## config.mk

```make
export PLATFORM = ihp-sg13g2
export DESIGN_NAME = pipe_stage_skid
export DESIGN_NICKNAME = d
export VERILOG_FILES = /design/src/rtl/core_pkg.sv /design/src/rtl/pipe_stage_skid_slot.sv /design/src/rtl/pipe_stage_skid.sv
export SDC_FILE = /design/constraint.sdc
export NUM_CORES = 1
export LEC_CHECK = 0
export CAP_MARGIN = 15
export CORE_AREA = 20 20 226 311
export DETAILED_ROUTE_END_ITERATION = 16
export DIE_AREA = 0 0 246 331
export DONT_BUFFER_PORTS = 1
export PLACE_DENSITY_LB_ADDON = 0.3
export SYNTH_ARGS = -nofsm -noshare
export SYNTH_HDL_FRONTEND = slang
export SYNTH_SLANG_ARGS = --single-unit
```

## constraint.sdc

```tcl
create_clock -name clk -period 1.7 [get_ports clk]
set_clock_uncertainty 0.2 [all_clocks]
set_input_delay 0.085 -clock clk [delete_from_list [all_inputs] [get_ports clk]]
set_output_delay 0.085 -clock clk [all_outputs]
set_load 0.005 [all_outputs]
```

## src/rtl/core_pkg.sv

```systemverilog
// Shared core definitions: reset/exception vectors,
// exception codes and the pipeline slot bundle.
package core_pkg;

    localparam int PC_W   = 32;
    localparam int DATA_W = 128;
    localparam int EXC_W  = 5;

    localparam logic [31:0] RESET_PC = 32'h0000_3000;
    localparam logic [31:0] EXC_PC   = 32'h0000_4180;

    typedef enum logic [EXC_W-1:0] {
        EXC_NONE    = 5'd0,
        EXC_ADEL    = 5'd4,
        EXC_ADES    = 5'd5,
        EXC_SYSCALL = 5'd8,
        EXC_RI      = 5'd10,
        EXC_OV      = 5'd12
    } exc_code_e;

    typedef struct packed {
        logic              valid;
        logic [PC_W-1:0]   pc;
        logic [DATA_W-1:0] data;
        logic [EXC_W-1:0]  exc;
        logic              bd;
    } slot_t;

endpackage

```

## src/rtl/pipe_stage_skid_slot.sv

```systemverilog
// One pipeline slot: clear wins over load; a clear keeps
// caller-chosen pc/bd so bubbles can carry EPC information.
module pipe_slot #(
    parameter int              DATA_W   = 128,
    parameter int              PC_W     = 32,
    parameter int              EXC_W    = 5,
    parameter logic [PC_W-1:0] RESET_PC = '0
) (
    input  logic              clk,
    input  logic              reset,
    input  logic              clr,
    input  logic [PC_W-1:0]   clr_pc,
    input  logic              clr_bd,
    input  logic              load,
    input  logic [PC_W-1:0]   ld_pc,
    input  logic [DATA_W-1:0] ld_data,
    input  logic [EXC_W-1:0]  ld_exc,
    input  logic              ld_bd,
    output logic              q_valid,
    output logic [PC_W-1:0]   q_pc,
    output logic [DATA_W-1:0] q_data,
    output logic [EXC_W-1:0]  q_exc,
    output logic              q_bd
);
    import core_pkg::*;

    logic              valid_q, valid_d;
    logic [PC_W-1:0]   pc_q, pc_d;
    logic [DATA_W-1:0] data_q, data_d;
    logic [EXC_W-1:0]  exc_q, exc_d;
    logic              bd_q, bd_d;

    always_comb begin
        valid_d = valid_q;
        pc_d    = pc_q;
        data_d  = data_q;
        exc_d   = exc_q;
        bd_d    = bd_q;
        if (clr) begin
            valid_d = 1'b0;
            pc_d    = clr_pc;
            data_d  = '0;
            exc_d   = EXC_W'(EXC_NONE);
            bd_d    = clr_bd;
        end else if (load) begin
            valid_d = 1'b1;
            pc_d    = ld_pc;
            data_d  = ld_data;
            exc_d   = ld_exc;
            bd_d    = ld_bd;
        end
    end

    always_ff @(posedge clk) begin
        if (reset) begin
            valid_q <= 1'b0;
            pc_q    <= RESET_PC;
            data_q  <= '0;
            exc_q   <= '0;
            bd_q    <= 1'b0;
        end else begin
            valid_q <= valid_d;
            pc_q    <= pc_d;
            data_q  <= data_d;
            exc_q   <= exc_d;
            bd_q    <= bd_d;
        end
    end

    assign q_valid = valid_q;
    assign q_pc    = pc_q;
    assign q_data  = data_q;
    assign q_exc   = exc_q;
    assign q_bd    = bd_q;

endmodule

```

## src/rtl/pipe_stage_skid.sv

```systemverilog
// Inter-stage register with a one-entry skid buffer; in_ready
// comes straight from the skid valid flop.
module pipe_stage_skid #(
    parameter int              DATA_W   = 128,
    parameter int              PC_W     = 32,
    parameter int              EXC_W    = 5,
    parameter logic [PC_W-1:0] RESET_PC = PC_W'(32'h0000_3000),
    parameter logic [PC_W-1:0] EXC_PC   = PC_W'(32'h0000_4180)
) (
    input  logic              clk,
    input  logic              reset,
    input  logic              in_valid,
    output logic              in_ready,
    input  logic [PC_W-1:0]   in_pc,
    input  logic [DATA_W-1:0] in_data,
    input  logic [EXC_W-1:0]  in_exc,
    input  logic              in_bd,
    input  logic              flush,
    input  logic              exc_req,
    output logic              out_valid,
    input  logic              out_ready,
    output logic [PC_W-1:0]   out_pc,
    output logic [DATA_W-1:0] out_data,
    output logic [EXC_W-1:0]  out_exc,
    output logic              out_bd
);
    import core_pkg::*;

    logic              skid_valid;
    logic [PC_W-1:0]   skid_pc;
    logic [DATA_W-1:0] skid_data;
    logic [EXC_W-1:0]  skid_exc;
    logic              skid_bd;

    logic              acc, adv;
    logic              main_clr, main_load, main_from_skid;
    logic [PC_W-1:0]   main_clr_pc;
    logic              main_clr_bd;
    logic              skid_clr, skid_load;
    logic [PC_W-1:0]   main_ld_pc;
    logic [DATA_W-1:0] main_ld_data;
    logic [EXC_W-1:0]  main_ld_exc;
    logic              main_ld_bd;

    assign in_ready = ~skid_valid;
    assign acc      = in_valid & in_ready;
    assign adv      = ~out_valid | out_ready;

    always_comb begin
        main_clr       = 1'b0;
        main_clr_pc    = in_pc;
        main_clr_bd    = in_bd;
        main_load      = 1'b0;
        main_from_skid = 1'b0;
        skid_clr       = 1'b0;
        skid_load      = 1'b0;
        if (exc_req) begin
            main_clr    = 1'b1;
            main_clr_pc = EXC_PC;
            main_clr_bd = 1'b0;
            skid_clr    = 1'b1;
        end else if (flush) begin
            main_clr = 1'b1;
            skid_clr = 1'b1;
        end else if (skid_valid) begin
            if (out_ready) begin
                main_load      = 1'b1;
                main_from_skid = 1'b1;
                skid_clr       = 1'b1;
            end
        end else if (adv) begin
            // Idle bubbles keep tracking the upstream pc/bd
            if (acc) main_load = 1'b1;
            else     main_clr  = 1'b1;
        end else if (acc) begin
            skid_load = 1'b1;
        end
    end

    assign main_ld_pc   = main_from_skid ? skid_pc   : in_pc;
    assign main_ld_data = main_from_skid ? skid_data : in_data;
    assign main_ld_exc  = main_from_skid ? skid_exc  : in_exc;
    assign main_ld_bd   = main_from_skid ? skid_bd   : in_bd;

    pipe_slot #(
        .DATA_W  (DATA_W),
        .PC_W    (PC_W),
        .EXC_W   (EXC_W),
        .RESET_PC(RESET_PC)
    ) u_main (
        .clk    (clk),
        .reset  (reset),
        .clr    (main_clr),
        .clr_pc (main_clr_pc),
        .clr_bd (main_clr_bd),
        .load   (main_load),
        .ld_pc  (main_ld_pc),
        .ld_data(main_ld_data),
        .ld_exc (main_ld_exc),
        .ld_bd  (main_ld_bd),
        .q_valid(out_valid),
        .q_pc   (out_pc),
        .q_data (out_data),
        .q_exc  (out_exc),
        .q_bd   (out_bd)
    );

    pipe_slot #(
        .DATA_W  (DATA_W),
        .PC_W    (PC_W),
        .EXC_W   (EXC_W),
        .RESET_PC('0)
    ) u_skid (
        .clk    (clk),
        .reset  (reset),
        .clr    (skid_clr),
        .clr_pc ('0),
        .clr_bd (1'b0),
        .load   (skid_load),
        .ld_pc  (in_pc),
        .ld_data(in_data),
        .ld_exc (in_exc),
        .ld_bd  (in_bd),
        .q_valid(skid_valid),
        .q_pc   (skid_pc),
        .q_data (skid_data),
        .q_exc  (skid_exc),
        .q_bd   (skid_bd)
    );

endmodule

```

==> impl_results.md, run 1 <==
* Post-route ant nets at 0
* CP Data Required Time at 1.65 ns
* Worst Reg-to-Reg Cells at 6
* IO Pins at between 300 and 400
* Setup-failing EPs final at 0
* Clock slew at reported path FFs at 0.02 ns
* Metal3 Use GR at 17.2%
* Chip Width at 246 um
* Max FO, Critical Path at 7
* Vias per cell at 5.96
* Post-DP HPWL at approximately 57000 um
* Worst setup EP type: register
* Share of cells above drive strength 1 at 11.9%
* CP Class: in -> reg
* Final WS setup at 0.0135 ns
* CTS root buf: buf_16
* Clock power share at between 30% and 40%
* CTS tree: built
* Leakage at around 1.4 uW
* Setup tns final at 0 ns
* Combinational power share at 4.7%
* Placement Setup Slack at -0.00662 ns
* Inserted Diodes at 0
* Core Area at approximately 59000 um2
* Fin. max-slew vios at 0
* GR Overflow Total at 0
* Routed wire length at 74800 um
* Fin crit share at 99.2%
* Distinct cells, synth at 29
* Mapped Area at 32300 um2
* First-pass iteration count of the detailed router at 5
* Min-Delay Path Class: in -> reg
* First-pass GRT wire length at 113000 um
* Nets at about 2800
* Hold Path End: u_main.q_pc[21]
* GR Layer Usage Metal4 at 0.310%
* # port buffers at 0
* Vias at 15550
* Routed WL per cell at 28.7 um
* Worst Hold Launch: reset
* Initial Util at 54.7%
* R2r startpoint: u_main.q_valid
* Mean Syn Cell Area at roughly 17 um2
* Clock Latency Late Sink at 0.28 ns
* Leading area contributor after synthesis: dfrbpq_1
* Post-synthesis cell count at 1914
* # DRC at 0
* Reg area at around 16000 um2
* PD cells at 470 nW/um2
* Critical path arrival at 1.64 ns
* Failing checks: hold timing
* Row Count at 76
* Largest cells by area after synthesis: dfrbpq_1 (51%), and3_1 (6.5%), a21oi_1 (5.7%), nand2_1 (5.3%), o21ai_1 (3.8%)
* Max Cap Viol at 0
* Max Clk Rate at approximately 0.6 GHz
* Fin Hold WS at -0.329 ns
* Layout fillers at 2731
* Hold Path Cell Cnt at 1
* Synth Register Bits at approximately 330
* Tap cells at 0
* Post-synthesis sequential area ratio at about half
* Sw Pwr at 2940 uW
* Design Power at 18900 uW
* Syn-to-layout area delta at 24.8%
* CTS H-Tree Depth at 3
* Area of the multi-input gates at 13100 um2
* Starting DRC count in detailed routing at 1023
* GRT Total Usage at 11.9%
* Type of origin of the critical path: input port
* Slew headroom at about 90%
* Largest net degree at the start of global routing at 37
* DIE AREA at 81400 um2
* Tmin final at 1.69 ns
* Grt Metal2 use at 31.8%
* Max Root-Sink Buffers at 3
* Peak supply drop at ~0.011 V
* Die Y at approximately 330 um
* Yosys top cell area share at 50.7%
* Sw frac at roughly 16%
* Yosys warning count at 1
* Global routing's busiest layer: Metal2
* P_int at 16000 uW
* Max-fanout violation count at 0
* Reg2Reg Capture Point: u_skid.q_pc[31]
* Antenna violations before repair at 0
* Clock sink count at 334
* Cts bufs inserted at between 50 and 60
* Hold Violations, Final at 29
* Register share of total power at about 57%
* Vias in the first global route at 15198
* RD Place Congestion at between 0.5 and 0.6
* Measured slew at the worst slew-check pin at 0.261 ns
* Status: complete, but fails checks
* Reg2Reg Setup Slack at 0.03 ns
==> critical path, cell delays in order <==
cell,delay (ns)
dlygate4sd3_1,0.38
or2_2,0.18
nor4_2,0.23
buf_2,0.21
nand2_1,0.08
dlygate4sd3_1,0.40
a21oi_1,0.07
==> stage by stage <==
stage / cells / instance area (um2) / util (%)
CTS: 2602 / 40200 / 68.1
global route: 2607 / 40300 / 68.2
detailed placement: 2360 / 34600 / 58.6
floorplan: 2247 / 34700 / -
finish: 2607 / 40300 / 68.2
global placement: 2358 / 34600 / 58.6
==> repair_timing <==
action	4_1_cts	5_1_grt
pin swaps	0	2
hold buffers	183	1
setup buffers	1	4
setup endpoints to repair	6	77
endpoints found under the hold margin	333	29
resized for setup	0	15
==> synth_stat cells <==
master / count
a21oi_1: 202
buf_4: 34
nor4_2: 1
o21ai_1: 135
nor4_1: 1
a21oi_2: 1
nand2_1: 235
a221oi_1: 1
nor2_1: 168
nand3b_1: 3
tiehi: 1
buf_2: 71
or4_1: 1
nand2b_2: 1
buf_16: 14
inv_1: 7
nand3_1: 134
or2_1: 2
buf_8: 27
a21o_1: 5
nand2b_1: 30
nand2_2: 100
and3_1: 166
nor3_1: 127
buf_1: 47
mux2_1: 5
nor3_2: 60
and2_1: 1
dfrbpq_1: 334
==> sequential cells by signal, summed over array words and instances, names as in the netlist <==
signal and count:
u_skid.q_bd 1, u_main.q_pc 32, u_main.q_exc 5, u_main.q_bd 1
u_skid.q_data 128, u_main.q_data 128, u_skid.q_exc 5, u_skid.q_valid 1
u_skid.q_pc 32, u_main.q_valid 1
==> cell families after synthesis <==
family                 after synthesis  share of synthesized area [%]
AOI/OAI and AO/OA                  344                           9.76
buffers and inverters              200                           8.64
muxes                                5                          0.281
DFF                                334                           50.7
and+or+nand+nor                   1030                           30.6
other                                1                         0.0225
==> cell usage in the layout (no fill, tap or decap), types with 29 or more instances in the layout <==
cell type	count
nand2b_1	29
and3_1	166
a21oi_1	202
dfrbpq_1	333
tiehi	334
buf_16	57
o21ai_1	135
buf_1	224
buf_2	52
nor2_1	168
nand2_1	235
nand3_1	134
dlygate4sd3_1	183
nor3_2	60
nand2_2	100
nor3_1	127
==> power by group through the flow <==
stage	Clock (uW)	Sequential (uW)	Combinational, uW
floorplan	0	10800	453
global placement	0	10800	496
detailed placement	0	10800	511
CTS	7320	10700	841
global route	7610	10700	959
finish	7290	10700	882
==> cell type report <==
cell class,count,share of cell area (%)
Clock buffer,57,6.42
Clock inverter,1,0.0180
Inverter,7,0.0946
Multi-Input combinational cell,1379,32.6
Sequential cell,334,40.6
Tie cell,334,6.02
Timing Repair Buffer,495,14.2
==> worst max path at each step <==
stage | startpoint | to | slack, ns | cells past startpoint
4_1_cts | u_skid.q_valid | u_main.q_data[20] | 0.002 | 8
6_report | flush | u_skid.q_pc[31] | 0.01 | 7
3_3_place_gp | u_skid.q_valid | u_main.q_data[123] | 0.13 | 7
3_5_place_dp | u_skid.q_valid | u_main.q_data[13] | -0.007 | 8
2_1_floorplan | u_skid.q_valid | u_main.q_pc[30] | 0.36 | 7
5_1_grt | u_main.q_valid | u_skid.q_data[27] | -0.02 | 8
==> routing by layer <==
metal | vias to the layer above | wire length, um
Metal5 | - | 0
Metal4 | 0 | 3960
Metal3 | 595 | 31200
Metal2 | 7101 | 39700
Metal1 | 7854 | -
Power figures use the tool's default switching activity.
==> run 2: changes to the inputs <==
CORE_AREA = 20 20 301 234   (was 20 20 226 311)
DIE_AREA = 0 0 321 254   (was 0 0 246 331)
==> run 2 against run 1 <==
The run now ends clean. Register-to-register slack better by 0.04 ns. Clock-buffer cell count unchanged. Total power up 0.39%. Critical endpoint is now u_main.q_pc[14]. Highest routed layer unchanged. Largest power group unchanged. Final area up 0.90%. Non-clock buffer count up 17. Die area up 0.13%. Fmax about the same. Combinational power up 6.2%. Global-route usage about the same. Sequential power about the same. Worst setup slack about the same. First-iteration DRC count up 13%.
==> impl_results.md, run 2 (synthesis results as in run 1) <==
* Status: finished, final reports clean
* WP buf/inv at 4
* CP startpoint: exc_req
* Tap cells at 0
* # DRC at 0
* Critical path arrival at 1.63 ns
* Hold Path End: u_main.q_pc[8]
* First-pass GRT wire length at 116000 um
* Layout fillers at between 2000 and 3000
* RD Place Congestion at 0.552
* Reg2Reg Setup Slack at 0.07 ns
* Worst Hold Launch: out_ready
* First-pass iteration count of the detailed router at 4
* Final WS setup at 0.0140 ns
* Vias in the first global route at between 15000 and 20000
* Reg2Reg Capture Point: u_main.q_data[87]
* Post-route ant nets at 0
* CP max stage delay at 0.39 ns
* Clock sink count at 334
* CTS root buf: buf_16
* Leakage at 1.39 uW
* Measured slew at the worst slew-check pin at ~0.43 ns
* Cts bufs inserted at a little over 50
* Routed WL per cell at 29.3 um
* Type of origin of the critical path: input port
* Routed wire length at 77000 um
* Critical Path Slowest Stage Cell: dlygate4sd3_1
* Largest net degree at the start of global routing at 31
* DIE AREA at between 80000 and 90000 um2
* CTS tree: built
* CP Data Required Time at 1.64 ns
* CP Cell Sequence: dlygate4sd3_1 > or2_2 > buf_8 > buf_8 > a21o_1 > a21o_1 > dlygate4sd3_1 > a21oi_1
* Tmin final at 1.69 ns
* Hold Violations, Final at 0
* IO Pins at 340
* GR Overflow Total at 0
* Most common cell after layout, fill and taps aside: tiehi
* Row Count at 55
* Clock slew at reported path FFs at roughly 0.030 ns
* Inserted Diodes at 0
* RSZ-0062 raised after global routing: false
* Nets at ~2800
* Cell family with the largest share of critical-path delay: buffers and inverters
* Hold Path Cell Cnt at 4
* Worst setup EP type: register
* Slew headroom at 82.8%
* Max Root-Sink Buffers at 3
* Core Area at a little under 60000 um2
* Worst path depth at 8
* Placement Setup Slack at -0.0583 ns
* Fin. max-slew vios at 0
* Fin crit share at 99.2%
* Worst Reg-to-Reg Cells at 8
* Share of cells above drive strength 1 at 12.8%
* PD cells at roughly 470 nW/um2
* Setup-failing EPs final at 0
* Max Cap Viol at 0
* Starting DRC count in detailed routing at 1161
* GRT Total Usage at 11.9%
* Vias at 15893
* Min-Delay Path Class: in -> reg
* Clock Latency Late Sink at 0.27 ns
* Max-fanout violation count at 0
* Most frequent cells in the layout: tiehi (334), dfrbpq_1 (332), nand2_1 (234)
* Antenna violations before repair at 0
* Syn-to-layout area delta at 25.9%
* R2r startpoint: u_skid.q_valid
* Post-DP HPWL at between 50000 and 60000 um
* Die Y at 254 um
* Initial Util at 55.3%
* Max Clk Rate at 0.593 GHz
* Peak supply drop at 0.00923 V
* Chip Width at 321 um
* CP Class: in -> reg
* Vias per cell at 6.06
* Max FO, Critical Path at 8
* Setup tns final at 0 ns
* # port buffers at 0
* CTS H-Tree Depth at 3
## run 2: cell types whose count changed in the layout (fill, tap and decap cells not counted), moves of 3 or more
| cell | delta |
|---|---|
| buf_1 | -9 |
| buf_2 | +7 |
| buf_4 | +8 |
| buf_8 | +9 |
| dlygate4sd3_1 | +3 |
## run 2: final cells by class
class | count | area [um2] | area share, %
Multi-Input combinational cell | 1379 | 13100 | 32.3
Sequential cell | 334 | 16400 | 40.3
Tie cell | 334 | 2420 | 5.97
Timing Repair Buffer | 512 | 6090 | 15.0
Inverter | 7 | 38.1 | 0.0938
Clock buffer | 57 | 2590 | 6.36
Clock inverter | 1 | 7.26 | 0.0179
## run 2: worst min-delay path: cells and delay by family
family	cells	cell delay (ns)
AOI/OAI and AO/OA	2	0.17
and+or+nand+nor	1	0.11
muxes	1	0.10
## run 2: where the power goes
| group | switching, uW | internal, uW | total, uW |
|---|---|---|---|
| Combinational | 521 | 416 | 937 |
| Sequential | 33.0 | 10700 | 10700 |
| Clock | 2440 | 4870 | 7310 |
## run 2: worst max path at each step
stage                             end  slack (ns)
global route        u_main.q_data[99]       0.003
global placement    u_main.q_data[96]        0.17
detailed placement  u_main.q_data[99]       -0.06
CTS                 u_main.q_data[38]        0.01
finish                u_main.q_pc[14]        0.01
floorplan             u_main.q_pc[30]        0.36
## run 2: metal layers
| metal | global-route usage (%) | up-vias | wire [um] |
|---|---|---|---|
| Metal5 | 0 | - | 0 |
| Metal4 | 0.261 | 0 | 3020 |
| Metal3 | 18.6 | 521 | 33200 |
| Metal2 | 30.2 | 7479 | 40700 |
| Metal1 | - | 7893 | - |
## run 2: timing repair
| item | CTS | global route |
|---|---|---|
| setup endpoints to repair | 20 | 49 |
| endpoints found under the hold margin | 334 | 0 |
| setup buffers | 0 | 4 |
| hold buffers | 186 | 0 |
| pin swaps | 0 | 1 |
| resized for setup | 6 | 12 |
## run 2: through the flow
step                util [%]  power (uW)  std cells  area [um2]  hold WS (ns)
finish                  69.6       19000       2624       40600        0.0231
global route            69.6       19400       2624       40600        0.0222
CTS                     69.3       18900       2610       40500        0.0154
detailed placement      59.7       11400       2366       34800       -0.0370
global placement        59.6       11300       2363       34800       -0.0384
floorplan                  -       11300       2247       34700       -0.0161
==> run 3: changes to the inputs <==
CORE_AREA = 25 25 306 239   (was 20 20 301 234)
DIE_AREA = 0 0 331 264   (was 0 0 321 254)
==> run 3 against run 2 <==
Final area is 0.14% lower. Non-clock buffer count is 11 higher. Hold slack improved by 0.046 ns. Fmax rose by 1.7%. Core utilization decreased by 1.2 points. Cell count increased by 0.42%. Sequential cell count did not move. Critical endpoint is now u_skid.q_data[97].
==> impl_results.md, run 3 (synthesis results as in run 1) <==
* Worst setup EP type: register
* Leakage at 1.45 uW
* Vias in the first global route at 16086
* CTS root buf: buf_16
* # port buffers at 0
* Setup-failing EPs final at 0
* Clock sink count at 334
* Tmin final at 1.66 ns
* Vias at 15850
* Type of origin of the critical path: input port
* Cts bufs inserted at 51
* Max Root-Sink Buffers at 3
* Fin cells at roughly 2600
* CP Data Required Time at between 1.5 and 2 ns
* CP max stage delay at ~0.42 ns
* Chip Width at 331 um
* Most common cell after layout, fill and taps aside: tiehi
* Clock slew at reported path FFs at approximately 0.03 ns
* Row Count at 56
* Clock Latency Late Sink at 0.28 ns
* Die Y at 264 um
* Inserted Diodes at 0
* R2r startpoint: u_main.q_valid
* Routed WL per cell at 29.5 um
* Routed wire length at 77700 um
* DIE AREA at ~87000 um2
* Core Area at 59300 um2
* GRT Total Usage at 11.3%
* GR Overflow Total at 0
* Max Cap Viol at 0
* Measured slew at the worst slew-check pin at 0.348 ns
* Fin crit share at 97.5%
* Most frequent cells in the layout: tiehi (334), dfrbpq_1 (333), buf_1 (236)
* PD cells at 468 nW/um2
* Share of cells above drive strength 1 at 12.7%
* Post-Route Utilization at between 60% and 70%
* Initial Util at 54.4%
* Syn-to-layout area delta at 25.7%
* Fin. max-slew vios at 0
* Critical Path Slowest Stage Cell: dlygate4sd3_1
* CTS tree: built
* Max Clk Rate at about 0.6 GHz
* Tap cells at 0
* Min-Delay Path Class: in -> reg
* Hold Violations, Final at 0
* Starting DRC count in detailed routing at between 1000 and 1500
* Slew headroom at approximately 86%
* RSZ-0062 raised after global routing: false
* Nets at ~2800
* Antenna violations before repair at 0
* CTS H-Tree Depth at 3
* First-pass iteration count of the detailed router at 5
* RD Place Congestion at 0.554
* Max-fanout violation count at 0
* Post-DP HPWL at roughly 60000 um
* CP startpoint: out_ready
* Setup tns final at 0 ns
* IO Pins at 340
* Critical path arrival at 1.60 ns
* Status: finished, final reports clean
* # DRC at 0
* Peak supply drop at between 0.01 and 0.015 V
* First-pass GRT wire length at 117000 um
* Vias per cell at 6.02
* CP Cell Sequence: dlygate4sd3_1 > nand2b_2 > nor4_2 > buf_2 > buf_2 > nand2_1 > dlygate4sd3_1 > a21oi_1
* Post-route ant nets at 0
* Layout fillers at 2678
* Design Power at 19000 uW
* Largest net degree at the start of global routing at 34
* Fin Hold WS at 0.0693 ns
* DP Cell Count at between 2000 and 2500
* Max FO, Critical Path at 5
* Worst Hold Launch: in_valid
* CP Class: in -> reg
run 3: metrics by stage:
step	worst slack (ns)	cell area (um2)
floorplan	0.360	34700
global placement	0.0404	35000
detailed placement	-0.0420	35000
CTS	0.000361	40500
global route	0.000723	40600
finish	0.0424	40600
run 3: metal layers:
metal	wire (um)	track usage, %	up-vias
Metal1	-	-	7907
Metal2	41400	29.0	7445
Metal3	33200	17.3	494
Metal4	3120	0.294	4
Metal5	12	0	-
run 3: final cells by class:
type | count | area [um2] | area share, %
Sequential cell | 334 | 16400 | 40.3
Multi-Input combinational cell | 1379 | 13100 | 32.3
Timing Repair Buffer | 523 | 6030 | 14.9
Clock buffer | 57 | 2590 | 6.37
Tie cell | 334 | 2420 | 5.98
Inverter | 7 | 39.9 | 0.0984
Clock inverter | 1 | 7.26 | 0.0179
run 3: power by group:
group,switching [uW],total [uW],internal (uW)
clock,2440,7310,4870
combinational,521,929,407
sequential,32.7,10700,10700
run 3: critical path, delay by kind of cell:
kind | cells | cell delay, ns
buf+inv | 4 | 1.06
simple gates | 3 | 0.40
compound gates | 1 | 0.07
run 3: final timing paths:
| kind | end | slack (ns) | cells past startpoint |
|---|---|---|---|
| worst min register to register | u_skid.q_pc[14] | 0.10 | 2 |
| worst max register to register | u_skid.q_data[97] | 0.09 | 7 |
| worst max-delay path | u_skid.q_data[97] | 0.04 | 8 |
| worst min-delay path | u_skid.q_valid | 0.07 | 4 |
run 3: what timing repair did:
item,CTS,global route
setup endpoints to repair,8,127
hold endpoints to repair,332,0
resized for setup,0,10
setup buffers,1,1
hold buffers,177,0
pin swaps,1,1
